Note: the PDK is modified. The flow below ran on IHP SG13G2 with a modified .lib file, in which the cells' delays, pin capacitances and power were randomly rescaled. The results are therefore not those of the original IHP SG13G2. The other PDK files (.lef, .gds, wire RC) are unchanged.

[src/rtl/alu_arbiter.sv]
`default_nettype none
// ============================================================================
// Module   : alu_arbiter
// Brief    : Shares one combinational ALU between two requesters. Accepts one
//            operation at a time (round-robin on contention), drives the ALU
//            from latched operands, captures result/zero into a response
//            register and returns it to the issuing requester.
// Revision : 1.0 - initial release
// ============================================================================
module alu_arbiter #(
  parameter int DATA_WIDTH = 32
) (
  input  logic                  clk,
  input  logic                  rst,
  // requester 0
  input  logic                  req0_valid,
  input  logic [DATA_WIDTH-1:0] req0_op1,
  input  logic [DATA_WIDTH-1:0] req0_op2,
  input  logic [2:0]            req0_ctrl,
  output logic                  req0_ready,
  // requester 1
  input  logic                  req1_valid,
  input  logic [DATA_WIDTH-1:0] req1_op1,
  input  logic [DATA_WIDTH-1:0] req1_op2,
  input  logic [2:0]            req1_ctrl,
  output logic                  req1_ready,
  // responses
  output logic                  rsp0_valid,
  output logic                  rsp1_valid,
  output logic [DATA_WIDTH-1:0] rsp_result,
  output logic                  rsp_zero,
  input  logic                  rsp0_ready,
  input  logic                  rsp1_ready,
  // shared ALU
  output logic [DATA_WIDTH-1:0] alu_op1,
  output logic [DATA_WIDTH-1:0] alu_op2,
  output logic [2:0]            alu_ctrl,
  input  logic [DATA_WIDTH-1:0] alu_result,
  input  logic                  alu_zero,
  output logic                  busy
);

  typedef enum logic [1:0] {
    S_IDLE = 2'd0,
    S_EXEC = 2'd1,
    S_RESP = 2'd2
  } state_t;

  state_t                r_state;
  logic                  r_last_grant;  // id of the most recently granted requester
  logic                  r_gid;         // id of the requester owning the current op
  logic [DATA_WIDTH-1:0] r_op1;
  logic [DATA_WIDTH-1:0] r_op2;
  logic [2:0]            r_ctrl;

  logic w_idle;
  logic w_any_valid;
  logic w_gid;
  logic w_rsp_done;

  // Grant selection: a lone requester wins; on contention the requester that
  // was not granted last time wins, giving strict alternation.
  always_comb begin
    w_idle      = (r_state == S_IDLE);
    w_any_valid = req0_valid | req1_valid;
    if (req0_valid && req1_valid) begin
      w_gid = ~r_last_grant;
    end else begin
      w_gid = req1_valid;
    end
  end

  assign req0_ready = w_idle & w_any_valid & ~w_gid;
  assign req1_ready = w_idle & w_any_valid &  w_gid;

  // Response channel belongs to whoever issued the op; the other ready is ignored.
  assign rsp0_valid = (r_state == S_RESP) & ~r_gid;
  assign rsp1_valid = (r_state == S_RESP) &  r_gid;
  assign w_rsp_done = (rsp0_valid & rsp0_ready) | (rsp1_valid & rsp1_ready);

  // ALU is always driven from the latched registers so its inputs only move
  // when a new operation is accepted.
  assign alu_op1  = r_op1;
  assign alu_op2  = r_op2;
  assign alu_ctrl = r_ctrl;
  assign busy     = (r_state != S_IDLE);

  // Control FSM plus operand latch and response register.
  always_ff @(posedge clk) begin
    if (rst) begin
      r_state      <= S_IDLE;
      r_last_grant <= 1'b1;
      r_gid        <= 1'b0;
      r_op1        <= '0;
      r_op2        <= '0;
      r_ctrl       <= 3'd0;
      rsp_result   <= '0;
      rsp_zero     <= 1'b0;
    end else begin
      case (r_state)
        S_IDLE: begin
          if (w_any_valid) begin
            r_op1        <= w_gid ? req1_op1  : req0_op1;
            r_op2        <= w_gid ? req1_op2  : req0_op2;
            r_ctrl       <= w_gid ? req1_ctrl : req0_ctrl;
            r_gid        <= w_gid;
            r_last_grant <= w_gid;
            r_state      <= S_EXEC;
          end
        end
        S_EXEC: begin
          rsp_result <= alu_result;
          rsp_zero   <= alu_zero;
          r_state    <= S_RESP;
        end
        S_RESP: begin
          if (w_rsp_done) begin
            r_state <= S_IDLE;
          end
        end
        default: r_state <= S_IDLE;
      endcase
    end
  end

endmodule
`default_nettype wire
[config.mk]
export PLATFORM = ihp-sg13g2
export DESIGN_NAME = alu_arbiter
export DESIGN_NICKNAME = d
export VERILOG_FILES = /design/src/rtl/alu_arbiter.sv
export SDC_FILE = /design/constraint.sdc
export NUM_CORES = 1
export LEC_CHECK = 0
export BUFFER_PORTS_ARGS = -buffer_cell sg13g2_buf_2
export CORE_MARGIN = 17
export CORE_UTILIZATION = 35
export CTS_CLUSTER_DIAMETER = 30
export DETAILED_ROUTE_END_ITERATION = 16
export GPL_TIMING_DRIVEN = 0
export LIB_FILES = /design/modified/sg13g2_stdcell_typ_1p20V_25C.lib
export PLACE_DENSITY = 0.69
export RECOVER_POWER = 50
export SETUP_SLACK_MARGIN = 0.1
export SLEW_MARGIN = 0
export SYNTH_ARGS = -nofsm -noshare
export SYNTH_HDL_FRONTEND = slang
export SYNTH_SLANG_ARGS = --single-unit
export TNS_END_PERCENT = 100
[constraint.sdc]
create_clock -name clk -period 0.8 [get_ports clk]
set_input_delay 0.16 -clock clk [delete_from_list [all_inputs] [get_ports clk]]
set_output_delay 0.16 -clock clk [all_outputs]
set_load 0.1 [all_outputs]
[ihp-sg13g2_excerpts/config.mk]
# From ihp-sg13g2/config.mk (excerpt)
# A value set with ?= is a default, which the design's own settings replace.
export DONT_USE_CELLS += \
sg13g2_lgcp_1 \
sg13g2_sighold \
sg13g2_slgcp_1 \
sg13g2_dfrbp_2
export MIN_ROUTING_LAYER    ?= Metal2
export MAX_ROUTING_LAYER    ?= Metal5
[ihp-sg13g2_excerpts/tech.lef]
# From ihp-sg13g2/lef/sg13g2_tech.lef (excerpt)
LAYER Metal2
  TYPE ROUTING ;
  DIRECTION VERTICAL ;
  PITCH 0.48 ;
  WIDTH 0.20 ;
END Metal2
LAYER Metal3
  TYPE ROUTING ;
  DIRECTION HORIZONTAL ;
  PITCH 0.42 ;
  WIDTH 0.20 ;
END Metal3
LAYER Metal4
  TYPE ROUTING ;
  DIRECTION VERTICAL ;
  PITCH 0.48 ;
  WIDTH 0.20 ;
END Metal4
LAYER Metal5
  TYPE ROUTING ;
  DIRECTION HORIZONTAL ;
  PITCH 0.42 ;
  WIDTH 0.20 ;
END Metal5
# From ihp-sg13g2/lef/sg13g2_stdcell.lef (excerpt)
SITE CoreSite
  CLASS CORE ;
  SIZE 0.48 BY 3.78 ;
END CoreSite
[ihp-sg13g2_excerpts/setRC.tcl]
# From ihp-sg13g2/setRC.tcl (excerpt)
# kohm/um and pF/um, for estimates until the routed wires are extracted.
set_layer_rc -layer Metal2 -resistance 2.53519E-03 -capacitance 1.69121E-04
set_layer_rc -layer Metal3 -resistance 1.54329E-03 -capacitance 1.82832E-04
set_layer_rc -layer Metal4 -resistance 6.31424E-04 -capacitance 1.66454E-04
set_layer_rc -layer Metal5 -resistance 6.84051E-04 -capacitance 8.57431E-05
set_wire_rc -signal -resistance 2.07259E-03 -capacitance 1.73072E-04
set_wire_rc -clock -resistance 2.48603E-03 -capacitance 1.44812E-04
[ihp-sg13g2_excerpts/modified/cells.lib]
/* Modified .lib (not the original IHP SG13G2 values) */
/* Excerpt of the modified library that the flow read. It holds, for a selection of cell families,
   the type with the most instances after synthesis (run 1). Some cells of the worst setup path
   after synthesis (run 1) are included. Some of that path's arcs have their delay table, with only
   the index points near the path's slews and loads. The other tables are samples, cut to their
   first index points. Other cells, attributes and tables are omitted. */
/* /design/modified/sg13g2_stdcell_typ_1p20V_25C.lib (modified) */
library (sg13g2_stdcell_typ_1p20V_25C) {
  delay_model : table_lookup;
  capacitive_load_unit (1,pf);
  leakage_power_unit : "1pW";
  time_unit : "1ns";
  voltage_unit : "1V";
  nom_voltage : 1.2;
  power_lut_template (POWER_7x7ds1) {
    variable_1 : input_transition_time;
    variable_2 : total_output_net_capacitance;
  }
  lu_table_template (TIMING_DELAY_7x7ds1) {
    variable_1 : input_net_transition;
    variable_2 : total_output_net_capacitance;
  }
  power_lut_template (passive_POWER_7x1ds1) {
    variable_1 : input_transition_time;
  }
  cell (sg13g2_a21oi_1) {
    area : 9.072;
    cell_leakage_power : 115.622;
    pin (Y) {
      direction : "output";
      function : "!((A1*A2)+B1)";
      timing () {
        related_pin : "A1";
        timing_sense : negative_unate;
        timing_type : combinational;
        cell_rise (TIMING_DELAY_7x7ds1) {
          index_1 ("0.0186, 0.0966, 0.174");
          index_2 ("0.001, 0.0234, 0.039");
          values ( \
            "0.0464411, 0.176916, 0.266049", \
            "0.0719213, 0.20905, 0.298603", \
            "0.0858692, 0.236067, 0.326759" \
          );
        }
      }
      internal_power () {
        related_pin : "B1";
        rise_power (POWER_7x7ds1) {
          index_1 ("0.0186, 0.0966");
          index_2 ("0.001, 0.0234");
          values ( \
            "0.00377017, 0.0045224", \
            "0.00367024, 0.00410402" \
          );
        }
      }
    }
    pin (A1) {
      direction : "input";
      capacitance : 0.0029235;
    }
    pin (A2) {
      direction : "input";
      capacitance : 0.00295801;
    }
    pin (B1) {
      direction : "input";
      capacitance : 0.00279194;
    }
  }
  cell (sg13g2_and3_1) {
    area : 12.7008;
    cell_leakage_power : 285.991;
    pin (X) {
      direction : "output";
      function : "(A*B*C)";
      timing () {
        related_pin : "A";
        timing_sense : positive_unate;
        timing_type : combinational;
        cell_rise (TIMING_DELAY_7x7ds1) {
          index_1 ("0.0186, 0.0966, 0.174");
          index_2 ("0.001, 0.0234, 0.039");
          values ( \
            "0.0979914, 0.180404, 0.228323", \
            "0.132653, 0.215622, 0.263855", \
            "0.157885, 0.242527, 0.290785" \
          );
        }
      }
    }
    pin (A) {
      direction : "input";
      capacitance : 0.00218072;
    }
    pin (B) {
      direction : "input";
      capacitance : 0.00216239;
    }
    pin (C) {
      direction : "input";
      capacitance : 0.00216933;
    }
  }
  cell (sg13g2_buf_1) {
    area : 7.2576;
    cell_leakage_power : 135.69;
    pin (X) {
      direction : "output";
      function : "A";
      timing () {
        related_pin : "A";
        timing_sense : positive_unate;
        timing_type : combinational;
        cell_rise (TIMING_DELAY_7x7ds1) {
          index_1 ("0.0186, 0.0966");
          index_2 ("0.001, 0.0234, 0.039");
          values ( \
            "0.0337966, 0.0784142, 0.108046", \
            "0.0564225, 0.101475, 0.131155" \
          );
        }
      }
    }
    pin (A) {
      direction : "input";
      capacitance : 0.00196915;
    }
  }
  cell (sg13g2_dfrbpq_1) {
    area : 48.9888;
    cell_leakage_power : 918.929;
    pin (Q) {
      direction : "output";
      function : "IQ";
      timing () {
        related_pin : "CLK";
        timing_sense : non_unate;
        timing_type : rising_edge;
        cell_rise (TIMING_DELAY_7x7ds1) {
          index_1 ("0.0186, 0.0966, 0.174");
          index_2 ("0.001, 0.0234, 0.039");
          values ( \
            "0.198516, 0.281376, 0.336387", \
            "0.246231, 0.329822, 0.38498", \
            "0.278831, 0.362268, 0.417412" \
          );
        }
      }
    }
    pin (CLK) {
      direction : "input";
      capacitance : 0.00315744;
      internal_power () {
        rise_power (passive_POWER_7x1ds1) {
          index_1 ("0.0186, 0.0966");
          values ( \
            "0.0150236, 0.0144983" \
          );
        }
      }
    }
    pin (D) {
      direction : "input";
      capacitance : 0.00161837;
    }
    pin (RESET_B) {
      direction : "input";
      capacitance : 0.00579879;
    }
    ff (IQ,IQN) {
      clear : "RESET_B'";
      clocked_on : "CLK";
      next_state : "D";
    }
  }
  cell (sg13g2_inv_1) {
    area : 5.4432;
    cell_leakage_power : 59.223;
    pin (Y) {
      direction : "output";
      function : "!(A)";
      timing () {
        related_pin : "A";
        timing_sense : negative_unate;
        timing_type : combinational;
        cell_rise (TIMING_DELAY_7x7ds1) {
          index_1 ("0.0186, 0.0966");
          index_2 ("0.001, 0.0234, 0.039");
          values ( \
            "0.0222099, 0.0916887, 0.138388", \
            "0.0430201, 0.137569, 0.186129" \
          );
        }
      }
    }
    pin (A) {
      direction : "input";
      capacitance : 0.00260938;
    }
  }
  cell (sg13g2_nand2_1) {
    area : 7.2576;
    cell_leakage_power : 128.368;
    pin (Y) {
      direction : "output";
      function : "!(A*B)";
      timing () {
        related_pin : "A";
        timing_sense : negative_unate;
        timing_type : combinational;
        cell_rise (TIMING_DELAY_7x7ds1) {
          index_1 ("0.0186, 0.0966, 0.174");
          index_2 ("0.001, 0.0234");
          values ( \
            "0.0159026, 0.0608022", \
            "0.0305939, 0.0906591", \
            "0.0379255, 0.114316" \
          );
        }
      }
      internal_power () {
        related_pin : "B";
        rise_power (POWER_7x7ds1) {
          index_1 ("0.0186, 0.0966");
          index_2 ("0.001, 0.0234, 0.039");
          values ( \
            "0.00372121, 0.00400267, 0.00395558", \
            "0.00343019, 0.00374298, 0.00375289" \
          );
        }
      }
    }
    pin (A) {
      direction : "input";
      capacitance : 0.00343426;
    }
    pin (B) {
      direction : "input";
      capacitance : 0.00354396;
    }
  }
  cell (sg13g2_nor2b_1) {
    area : 9.072;
    cell_leakage_power : 151.099;
    pin (Y) {
      direction : "output";
      function : "!(A+!B_N)";
      timing () {
        related_pin : "B_N";
        timing_sense : positive_unate;
        timing_type : combinational;
        cell_rise (TIMING_DELAY_7x7ds1) {
          index_1 ("0.0186, 0.0966");
          index_2 ("0.001, 0.0234, 0.039, 0.0648, 0.108, 0.18");
          values ( \
            "0.0503234, 0.142239, 0.205096, 0.308953, 0.482954, 0.772366", \
            "0.0738003, 0.165889, 0.228939, 0.332902, 0.506883, 0.796929" \
          );
        }
      }
    }
    pin (A) {
      direction : "input";
      capacitance : 0.00353741;
    }
    pin (B_N) {
      direction : "input";
      capacitance : 0.00274178;
    }
  }
  cell (sg13g2_o21ai_1) {
    area : 9.072;
    cell_leakage_power : 162.099;
    pin (Y) {
      direction : "output";
      function : "!((A1+A2)*B1)";
      timing () {
        related_pin : "A1";
        timing_sense : negative_unate;
        timing_type : combinational;
        cell_rise (TIMING_DELAY_7x7ds1) {
          index_1 ("0.0186, 0.0966");
          index_2 ("0.001, 0.0234");
          values ( \
            "0.0461206, 0.154303", \
            "0.0657903, 0.176662" \
          );
        }
      }
    }
    pin (A1) {
      direction : "input";
      capacitance : 0.00360756;
    }
    pin (A2) {
      direction : "input";
      capacitance : 0.00357444;
    }
    pin (B1) {
      direction : "input";
      capacitance : 0.0034343;
    }
  }
  cell (sg13g2_tiehi) {
    area : 7.2576;
    cell_leakage_power : 105.1;
    pin (L_HI) {
      direction : "output";
      function : "1";
    }
  }
}
The following results are with the modified .lib, not the original.
======== The excerpt's cells in the synthesized netlist (run 1) ========
cells by type
  library cell                  count  area of all instances (um2)
  nand2_1                       134    972.5
  dfrbpq_1                      104    5094.8
  a21oi_1                       103    934.4
  buf_1                         16     116.1
  nor2b_1                       3      27.2
  and3_1                        2      25.4
  o21ai_1                       2      18.1
  tiehi                         1      7.3
  inv_1                         1      5.4
  types not in the excerpt (8)  102    1222.2
  total                         468    8423.5

======== Slew, load and delay along the worst setup path after synthesis (run 1) ========
No wires, ideal clock.
start of the path
  path kind ............................... register -> output
  launch clock arrival .................... 0.0000 ns
arcs
  library cell  pins      transitions   input slew (ns)  output load (pF)  cell delay (ns)
  dfrbpq_1      CLK -> Q  rise -> rise  0.0000           0.0161            0.2428
  nor2b_1       B_N -> Y  rise -> rise  0.0953           0.0079            0.1018
  nor2b_1       B_N -> Y  rise -> rise  0.0642           0.1000            0.4647
at the end point
  arrival time ............................ 0.8093 ns
  required time ........................... 0.6400 ns
  slack ................................... -0.1693 ns

The following results are with the modified .lib, not the original.
==> results.json, run 1 <==
{
  "ant_nets": 0,
  "boundaryPins": 278,
  "slew_headroom_pct": 92.0,
  "setup_ws_ns": -0.210,
  "syn_inst": 468,
  "worstPathArrival_ns": 1.03,
  "wl_per_cell_um": 30.3,
  "clk_path_buf_depth": 2,
  "syn_area_per_cell_um2": 18.0,
  "cp.required_ns": 0.82,
  "metal4_length_um": 619,
  "max_cap_violations": 0,
  "ctsHtreeMaxLevel": 4,
  "synth_top_area_share_pct": 60.5,
  "path_class": "register to register",
  "syn_area_um2": 8430,
  "timing.rr.end": "alu_op2[24]",
  "pre_cts_ws_ns": -0.488,
  "rows": 40,
  "placed_cell_area_um2": 12400,
  "p_leak_nw": 985,
  "holdPathEnd": "rsp_result[7]",
  "cts_root_buf": "buf_8",
  "seq_area_frac_synth_pct": 60.5,
  "r2r_start": "r_state[1]",
  "path_clk_slew_ns": 0.02,
  "critical-path-top-delay-family": "buffers and inverters",
  "antenna_cells": 0,
  "drtIter0Drc": 201,
  "finalNetCount": 1125,
  "synth_warnings": 1,
  "yosysUniqueCellTypes": 17,
  "start_util_pct": 36.1,
  "worstHoldStart": "alu_result[7]",
  "hpwlAfterDp_mm": 20.2,
  "final_core_util_pct": 72.0,
  "yosys.area.top_type": "dfrbpq_1",
  "cp_max_fo": 4,
  "globalRouteOverflowTotal": 0,
  "track_usage_pct": 9.76,
  "grt_pass1_wl_mm": 39.0,
  "grt_pass1_vias": 5216,
  "power_density_nw_per_um2": 1300,
  "portBuffers": 276,
  "cts_made_buffers": 17,
  "setup_viol": 101,
  "syn_to_final_growth_pct": 99.7,
  "drv_slew": 0,
  "hold_path.class": "primary input to register",
  "core_area_um2": 23400,
  "holdPathStages": 3,
  "crit_chain": "nor2_2 > and3_1 > buf_8 > buf_1 > buf_8 > buf_8 > buf_16 > buf_1 > nand2_2 > a21oi_2",
  "ys_seq_elements": 104,
  "slowest_delay_ns": 0.24,
  "outcome": "finished, violations left",
  "wirelength_mm": 29.0,
  "rsz0062_at_grt": "yes",
  "fp.dieW_um": 189,
  "clk_latency_ns": 0.18,
  "finalInstanceArea_um2": 16800,
  "cp_common_cell": "buf_8",
  "drv_fanout": 1,
  "r2r_setup_slack_ns": -0.21,
  "cp_num_buf_inv": 6,
  "metal2Wirelength_mm": 15.8,
  "start_kind": "register",
  "cts_tree": "done",
  "peakVddDrop_mv": 23.0,
  "drive_above_1_share_pct": 62.5,
  "period_share_pct": 126,
  "tapCellCount": 0,
  "final_hold_viol_count": 0,
  "grt_max_degree": 17,
  "post-route-min-period_ns": 1.01,
  "place_congestion": 0.579,
  "hold_buffers": 0,
  "cts.sinks": 104,
  "antenna_found_initial": 0,
  "violations": "max-fanout violations, negative setup slack",
  "wl_metal3_mm": 12.6,
  "die_h_um": 189,
  "clock_skew_ns": 0.00489,
  "critPathSlowestCell": "dfrbpq_2",
  "finalPower_mw": 21.9,
  "reg2reg_depth": 10,
  "setup_tns_ns": -12.57,
  "drt_first_pass_iters": 4,
  "fmax_ghz": 0.990,
  "die_area_um2": 35800,
  "worstSetupStartpoint": "r_state[1]",
  "tightestPinTransition_ns": 0.200,
  "crit_path_end_kind": "register",
  "drc": 0,
  "dr_total_vias": 5097,
  "via_per_inst": 5.31,
  "synth.top_cells.by_area": "dfrbpq_1, nand2_1, a21oi_1"
}
## worst max path at each step
stage                  end  cells after the start
2_1_floorplan  alu_op1[30]                      6
3_3_place_gp   alu_op1[18]                      7
3_5_place_dp   alu_op1[18]                      9
4_1_cts         req0_ready                      6
5_1_grt        alu_op2[24]                     10
6_report       alu_op2[24]                     10
## registers in the layout, summed over array words and instances, names as in the netlist
signal        count
rsp_result       32
alu_op1          32
r_last_grant      1
alu_op2          32
alu_ctrl          3
rsp_zero          1
r_gid             1
r_state           2
## cells in the mapped netlist (all sizes together)
| cell | instances |
|---|---|
| nand2b | 4 |
| inv | 1 |
| and3 | 2 |
| dfrbpq | 104 |
| and2 | 1 |
| nand2 | 134 |
| tiehi | 1 |
| a21oi | 103 |
| o21ai | 2 |
| nor2 | 4 |
| buf | 42 |
| nor2b | 3 |
| a22oi | 67 |
## power by group
part / total, mW / switching, mW / internal [mW]
registers: 10.7 / 0.215 / 10.5
clock network: 5.65 / 1.61 / 4.05
logic: 5.61 / 2.72 / 2.89
## cell families (layout without fill, tap and decap cells)
kind of cell | after synthesis | count (layout) | synth area share, %
and+or+nand+nor | 148 | 148 | 13.1
DFF | 104 | 104 | 60.5
AOI/OAI and AO/OA | 172 | 172 | 19.9
other | 1 | 104 | 0.0862
buffers and inverters | 43 | 431 | 6.40
## repair_timing
item / in CTS / in global routing
endpoints found under the setup margin: 209 / 161
resized for setup: 307 / 182
pin swaps: 42 / 45
setup buffers: 27 / 21
## layout by cell type, fill, tap and decap left out
cell	instances
tiehi	104
nor2_2	2
and3_1	2
buf_1	39
nand2_2	62
dfrbpq_2	70
o21ai_1	2
a21oi_2	68
inv_2	1
nor2b_2	3
a22oi_1	67
nand2b_1	3
a21oi_1	35
nor2_1	2
and2_2	1
buf_2	204
dfrbpq_1	34
nand2b_2	1
nand2_1	72
buf_4	12
buf_16	46
buf_8	129
## per-stage QoR
stage                     cells  hold WS, ns
final                       959        0.123
after global routing        959        0.107
after CTS                   938        0.108
after detailed placement    885        0.308
after global placement      847        0.312
after floorplan             571        0.263
## per-layer routing
metal / part of all wire (%) / up-vias / track usage [%]
Metal2: 55 / 2394 / 24.1
Metal4: 2.1 / 2 / 0
Metal5: 0.010 / - / 0
Metal1: - / 2605 / -
Metal3: 43 / 96 / 15.8
## worst reg2reg max path, stage by stage (launching register included)
cell,delay (ns)
dfrbpq_2,0.24
nor2_2,0.06
and3_1,0.14
buf_8,0.06
buf_1,0.05
buf_8,0.05
buf_8,0.04
buf_16,0.04
buf_1,0.05
nand2_2,0.04
a21oi_2,0.08
## layout make-up
| class | instances | area (µm²) |
|---|---|---|
| tie cells | 104 | 755 |
| fillers | 992 | 6550 |
| plain buffers | 42 | 931 |
| clock buffers | 26 | 873 |
| flip-flops and latches | 104 | 5220 |
| repair buffers | 362 | 5630 |
| multi-input cells | 320 | 3400 |
| inverters | 1 | 7.26 |
Note: power is estimated with default switching activity, not from simulation.
==> run 2: changes to the inputs <==
- CTS_BUF_LIST: default -> sg13g2_buf_4
The following results are with the modified .lib, not the original.
==> run 2 against run 1 <==
Net effect:
- the run still ends with max-fanout violations, negative setup slack unresolved
- setup slack got worse by 0.030 ns
- non-clock buffer count increased by 55
- clock-buffer cell count fell by 1
- first-iteration DRC count up 58%
- critical path type unchanged
- critical endpoint is now alu_op2[12]
==> results.json, run 2 (synthesized netlist as in run 1, its figures left out) <==
{
  "start_util_pct": 36.1,
  "outcome": "finished, violations left",
  "cp.required_ns": 0.82,
  "clock_skew_ns": 0.00406,
  "period_share_pct": 130,
  "finalInstanceArea_um2": 16300,
  "cp_max_fo": 8,
  "antenna_cells": 0,
  "cts_made_buffers": 17,
  "track_usage_pct": 9.84,
  "globalRouteOverflowTotal": 0,
  "final_cell_mix": "buf_2, buf_8, tiehi, nand2_1, buf_1",
  "die_area_um2": 35800,
  "wl_metal3_mm": 12.4,
  "ctsHtreeMaxLevel": 4,
  "setup_ws_ns": -0.240,
  "peakVddDrop_mv": 14.3,
  "fmax_ghz": 0.961,
  "hold_path.class": "primary input to register",
  "clk_path_buf_depth": 2,
  "hold_buffers": 0,
  "max_cap_violations": 0,
  "drv_fanout": 1,
  "metal2Wirelength_mm": 15.4,
  "num-fill-cells": 1044,
  "grt_pass1_wl_mm": 39.1,
  "drt_first_pass_iters": 4,
  "die_h_um": 189,
  "path_class": "register to register",
  "start_kind": "register",
  "cts.sinks": 104,
  "tapCellCount": 0,
  "ant_nets": 0,
  "tightestPinTransition_ns": 0.178,
  "metal4_length_um": 976,
  "rsz0062_at_grt": "yes",
  "clk_latency_ns": 0.19,
  "drive_above_1_share_pct": 53.4,
  "syn_to_final_growth_pct": 93.9,
  "worstPathArrival_ns": 1.06,
  "final_core_util_pct": 69.9,
  "grt_max_degree": 17,
  "placed_cell_area_um2": 12400,
  "wl_per_cell_um": 28.4,
  "cts_tree": "done",
  "power_density_nw_per_um2": 1150,
  "setup_viol": 102,
  "hpwlAfterDp_mm": 20.2,
  "placedCellCount": 885,
  "p_leak_nw": 1010,
  "rows": 40,
  "layout_commonest_cell": "buf_2",
  "antenna_found_initial": 0,
  "cts_root_buf": "buf_4",
  "dr_total_vias": 5266,
  "via_per_inst": 5.19,
  "finalNetCount": 1180,
  "path_clk_slew_ns": 0.04,
  "post-route-min-period_ns": 1.04,
  "portBuffers": 276,
  "boundaryPins": 278,
  "crit_path_end_kind": "register",
  "grt_pass1_vias": 5250,
  "slew_headroom_pct": 92.9,
  "wirelength_mm": 28.8,
  "drtIter0Drc": 318,
  "instances_no_fill": 1014,
  "fp.dieW_um": 189,
  "core_area_um2": 23400,
  "violations": "max-fanout violations, negative setup slack",
  "place_congestion": 0.579,
  "drc": 0,
  "final_hold_viol_count": 0,
  "drv_slew": 0
}
-- run 2: cell count changes in the layout (fill, tap and decap cells not counted), moves of 3 or more --
cell     delta
buf_2       -8
buf_4      +23
buf_16     -20
a21oi_2    -20
buf_1      +62
buf_8       -3
nand2_1    +30
a21oi_1    +20
nand2_2    -30
-- run 2: stage by stage --
step	power (mW)	hold slack, ns	TNS, ns	setup slack (ns)
after global routing	19.2	0.0742	-18.69	-0.308
after CTS	18.3	0.0927	-13.49	-0.222
after global placement	14.3	0.312	-7.78	-0.134
after detailed placement	14.4	0.308	-24.02	-0.488
final	18.7	0.108	-13.60	-0.240
after floorplan	13.3	0.263	-2.62	-0.0570
-- run 2: where the power goes --
part / switching, mW / total (mW) / internal (mW)
registers: 0.205 / 10.6 / 10.4
logic: 2.67 / 5.49 / 2.82
clock network: 1.24 / 2.63 / 1.39
total: 4.11 / 18.7 / 14.6
-- run 2: layer usage --
layer	up-vias	track usage [%]	part of all wire (%)
Metal1	2708	-	-
Metal2	2424	24.1	54
Metal3	134	16.0	43
Metal4	0	0.199	3.4
Metal5	-	0	0
-- run 2: worst paths after layout --
path                       start  slack [ns]  cells after the start             end
setup / recovery      r_state[0]       -0.24                      9     alu_op2[12]
hold / removal          alu_zero        0.11                      3        rsp_zero
setup reg to reg      r_state[0]       -0.24                      9     alu_op2[12]
hold reg to reg   rsp_result[19]        0.37                      2  rsp_result[19]
-- run 2: repair_timing --
item                                    in CTS  in global routing
cloned                                       0                  0
pin swaps                                   18                 31
endpoints found under the setup margin     209                209
resized for setup                          305                100
setup buffers                               36                 67
-- run 2: cell type report --
type,count,area (µm²),area share [%]
buffer,42,873,5.34
timing repair buffer,417,5930,36.3
clock inverter,1,5.44,0.0333
multi-input combinational,320,3180,19.5
clock buffer,25,363,2.22
inverter,1,7.26,0.0444
tie,104,755,4.62
sequential,104,5220,32.0
-- run 2: critical path, stage by stage (launching register included) --
cell,delay (ns)
dfrbpq_2,0.24
nor2_2,0.06
and3_1,0.14
buf_8,0.07
buf_8,0.04
buf_8,0.04
buf_16,0.04
buf_16,0.04
a22oi_1,0.07
a21oi_1,0.12
==> run 3: changes to the inputs <==
- clock period: 0.8 -> 0.9 ns (I/O delays scaled with it)
The following results are with the modified .lib, not the original.
==> run 3 against run 2 <==
Net effect:
- the flow still finishes with violations (max-fanout violations, negative setup slack)
- power fell by 12%
- register-to-register slack improved by 0.08 ns
- worst hold slack improved by 0.019 ns
- routed wire length fell by 5.9%
- clock skew rose by 0.0020 ns
- non-clock buffer count fell by 50
- core utilization fell by 3.6 points
- highest routed layer is now Metal5
==> results.json, run 3 (synthesized netlist as in run 1, its figures left out) <==
{
  "outcome": "finished, violations left",
  "violations": "max-fanout violations, negative setup slack",
  "power_density_nw_per_um2": 1060,
  "p_sw_share_pct": 22.1,
  "cp_common_cell": "buf_16",
  "r2r_setup_slack_ns": -0.16,
  "cts_root_buf": "buf_4",
  "post-route-min-period_ns": 1.06,
  "drc": 0,
  "crit_chain": "nor2_2 > and3_1 > buf_8 > buf_1 > buf_2 > buf_16 > buf_16 > a22oi_1 > a21oi_1",
  "layout_commonest_cell": "buf_2",
  "syn_to_final_growth_pct": 83.9,
  "drive_above_1_share_pct": 61.4,
  "wl_metal3_mm": 11.8,
  "finalNetCount": 1130,
  "portBuffers": 276,
  "clk_path_buf_depth": 2,
  "pwr-share-clk_pct": 14.4,
  "grt_pass1_vias": 5289,
  "slew_headroom_pct": 92.9,
  "cts_tree": "done",
  "track_usage_pct": 9.52,
  "fp.dieW_um": 189,
  "die_h_um": 189,
  "slowest_delay_ns": 0.25,
  "cp.required_ns": 0.92,
  "pre_cts_ws_ns": -0.378,
  "holdPathStages": 3,
  "switchingPower_mw": 3.64,
  "drt_first_pass_iters": 4,
  "finalInstanceArea_um2": 15500,
  "via_per_inst": 5.21,
  "cts_made_buffers": 17,
  "setup_viol": 74,
  "path_clk_slew_ns": 0.04,
  "cp_max_fo": 8,
  "placedCellCount": 885,
  "drtIter0Drc": 262,
  "ctsHtreeMaxLevel": 4,
  "tapCellCount": 0,
  "worstPathArrival_ns": 1.09,
  "hpwlAfterDp_mm": 20.5,
  "setup_ws_ns": -0.164,
  "cts.sinks": 104,
  "clk_latency_ns": 0.20,
  "rsz0062_at_grt": "yes",
  "hold_path.class": "primary input to register",
  "period_share_pct": 118,
  "reg2reg_depth": 9,
  "wirelength_mm": 27.1,
  "core_area_um2": 23400,
  "tightestPinTransition_ns": 0.177,
  "final_hold_viol_count": 0,
  "crit_path_end_kind": "register",
  "path_class": "register to register",
  "peakVddDrop_mv": 30.5,
  "antenna_found_initial": 0,
  "top_layer": "Metal5",
  "grt_pass1_wl_mm": 38.0,
  "finalPower_mw": 16.5,
  "max_cap_violations": 0,
  "pwr-share-comb_pct": 28.4,
  "wl_per_cell_um": 28.1,
  "metal2Wirelength_mm": 14.7,
  "placed_cell_area_um2": 12300,
  "drv_slew": 0,
  "p_leak_nw": 1070,
  "drv_fanout": 1,
  "fmax_ghz": 0.940,
  "dr_total_vias": 5018,
  "instances_no_fill": 964,
  "start_util_pct": 36.1,
  "boundaryPins": 278,
  "grt_max_degree": 17,
  "metal4_length_um": 619,
  "rows": 40,
  "die_area_um2": 35800,
  "antenna_cells": 0,
  "final_cell_mix": "buf_2, buf_4, tiehi, dfrbpq_2, nand2_1",
  "critPathSlowestCell": "dfrbpq_2",
  "clock_skew_ns": 0.00601,
  "ant_nets": 0,
  "internal_power_mw": 12.9,
  "holdWs_ns": 0.127,
  "start_kind": "register",
  "seqPwrFrac_pct": 57.3,
  "place_congestion": 0.591,
  "globalRouteOverflowTotal": 0
}
-- run 3: power groups by stage --
| stage | Clock, mW | Sequential [mW] | Combinational, mW |
|---|---|---|---|
| finish | 2.37 | 9.44 | 4.68 |
| global route | 2.56 | 9.46 | 4.86 |
| CTS | 2.41 | 9.42 | 3.95 |
| detailed placement | 0 | 9.51 | 3.22 |
| global placement | 0 | 9.50 | 3.13 |
| floorplan | 0 | 10.8 | 1.03 |
-- run 3: area by class of cell --
type / instances / area [µm²]
multi-input cells: 320 / 3240
repair buffers: 367 / 4840
fillers: 1109 / 7870
clock buffers: 25 / 363
clock inverters: 1 / 5.44
inverters: 1 / 10.9
plain buffers: 42 / 991
flip-flops and latches: 104 / 5280
tie cells: 104 / 755
-- run 3: critical path, delay by kind of cell, from the launching register on --
family                 cells  cell delay, ns
AO/OA/AOI/OAI              2            0.17
flip-flops                 1            0.25
AND/OR/NAND/NOR            2            0.22
buffers and inverters      5            0.26
-- run 3: timing repair --
| item | CTS | global route |
|---|---|---|
| pin swaps | 26 | 81 |
| hold buffers | 0 | 0 |
| setup buffers | 35 | 18 |
| cloned | 0 | 0 |
| resized for setup | 165 | 196 |
| setup endpoints to repair | 106 | 194 |
-- run 3: through the flow --
step / utilization, % / setup TNS [ns]
4_1_cts: 60.0 / -7.03
2_1_floorplan: - / 0
3_5_place_dp: 52.6 / -14.57
6_report: 66.3 / -8.17
3_3_place_gp: 51.4 / -0.839
5_1_grt: 66.3 / -12.38
-- run 3: final timing paths --
kind | end | startpoint
worst max-delay path | alu_op2[23] | r_state[0]
worst min register to register | rsp_result[5] | rsp_result[5]
worst min-delay path | rsp_result[30] | alu_result[30]
worst max register to register | alu_op2[23] | r_state[0]
-- run 3: metal layers --
layer | GRT usage (%) | vias up
Metal1 | - | 2603
Metal2 | 23.8 | 2305
Metal3 | 15.3 | 108
Metal4 | 0 | 2
Metal5 | 0 | -
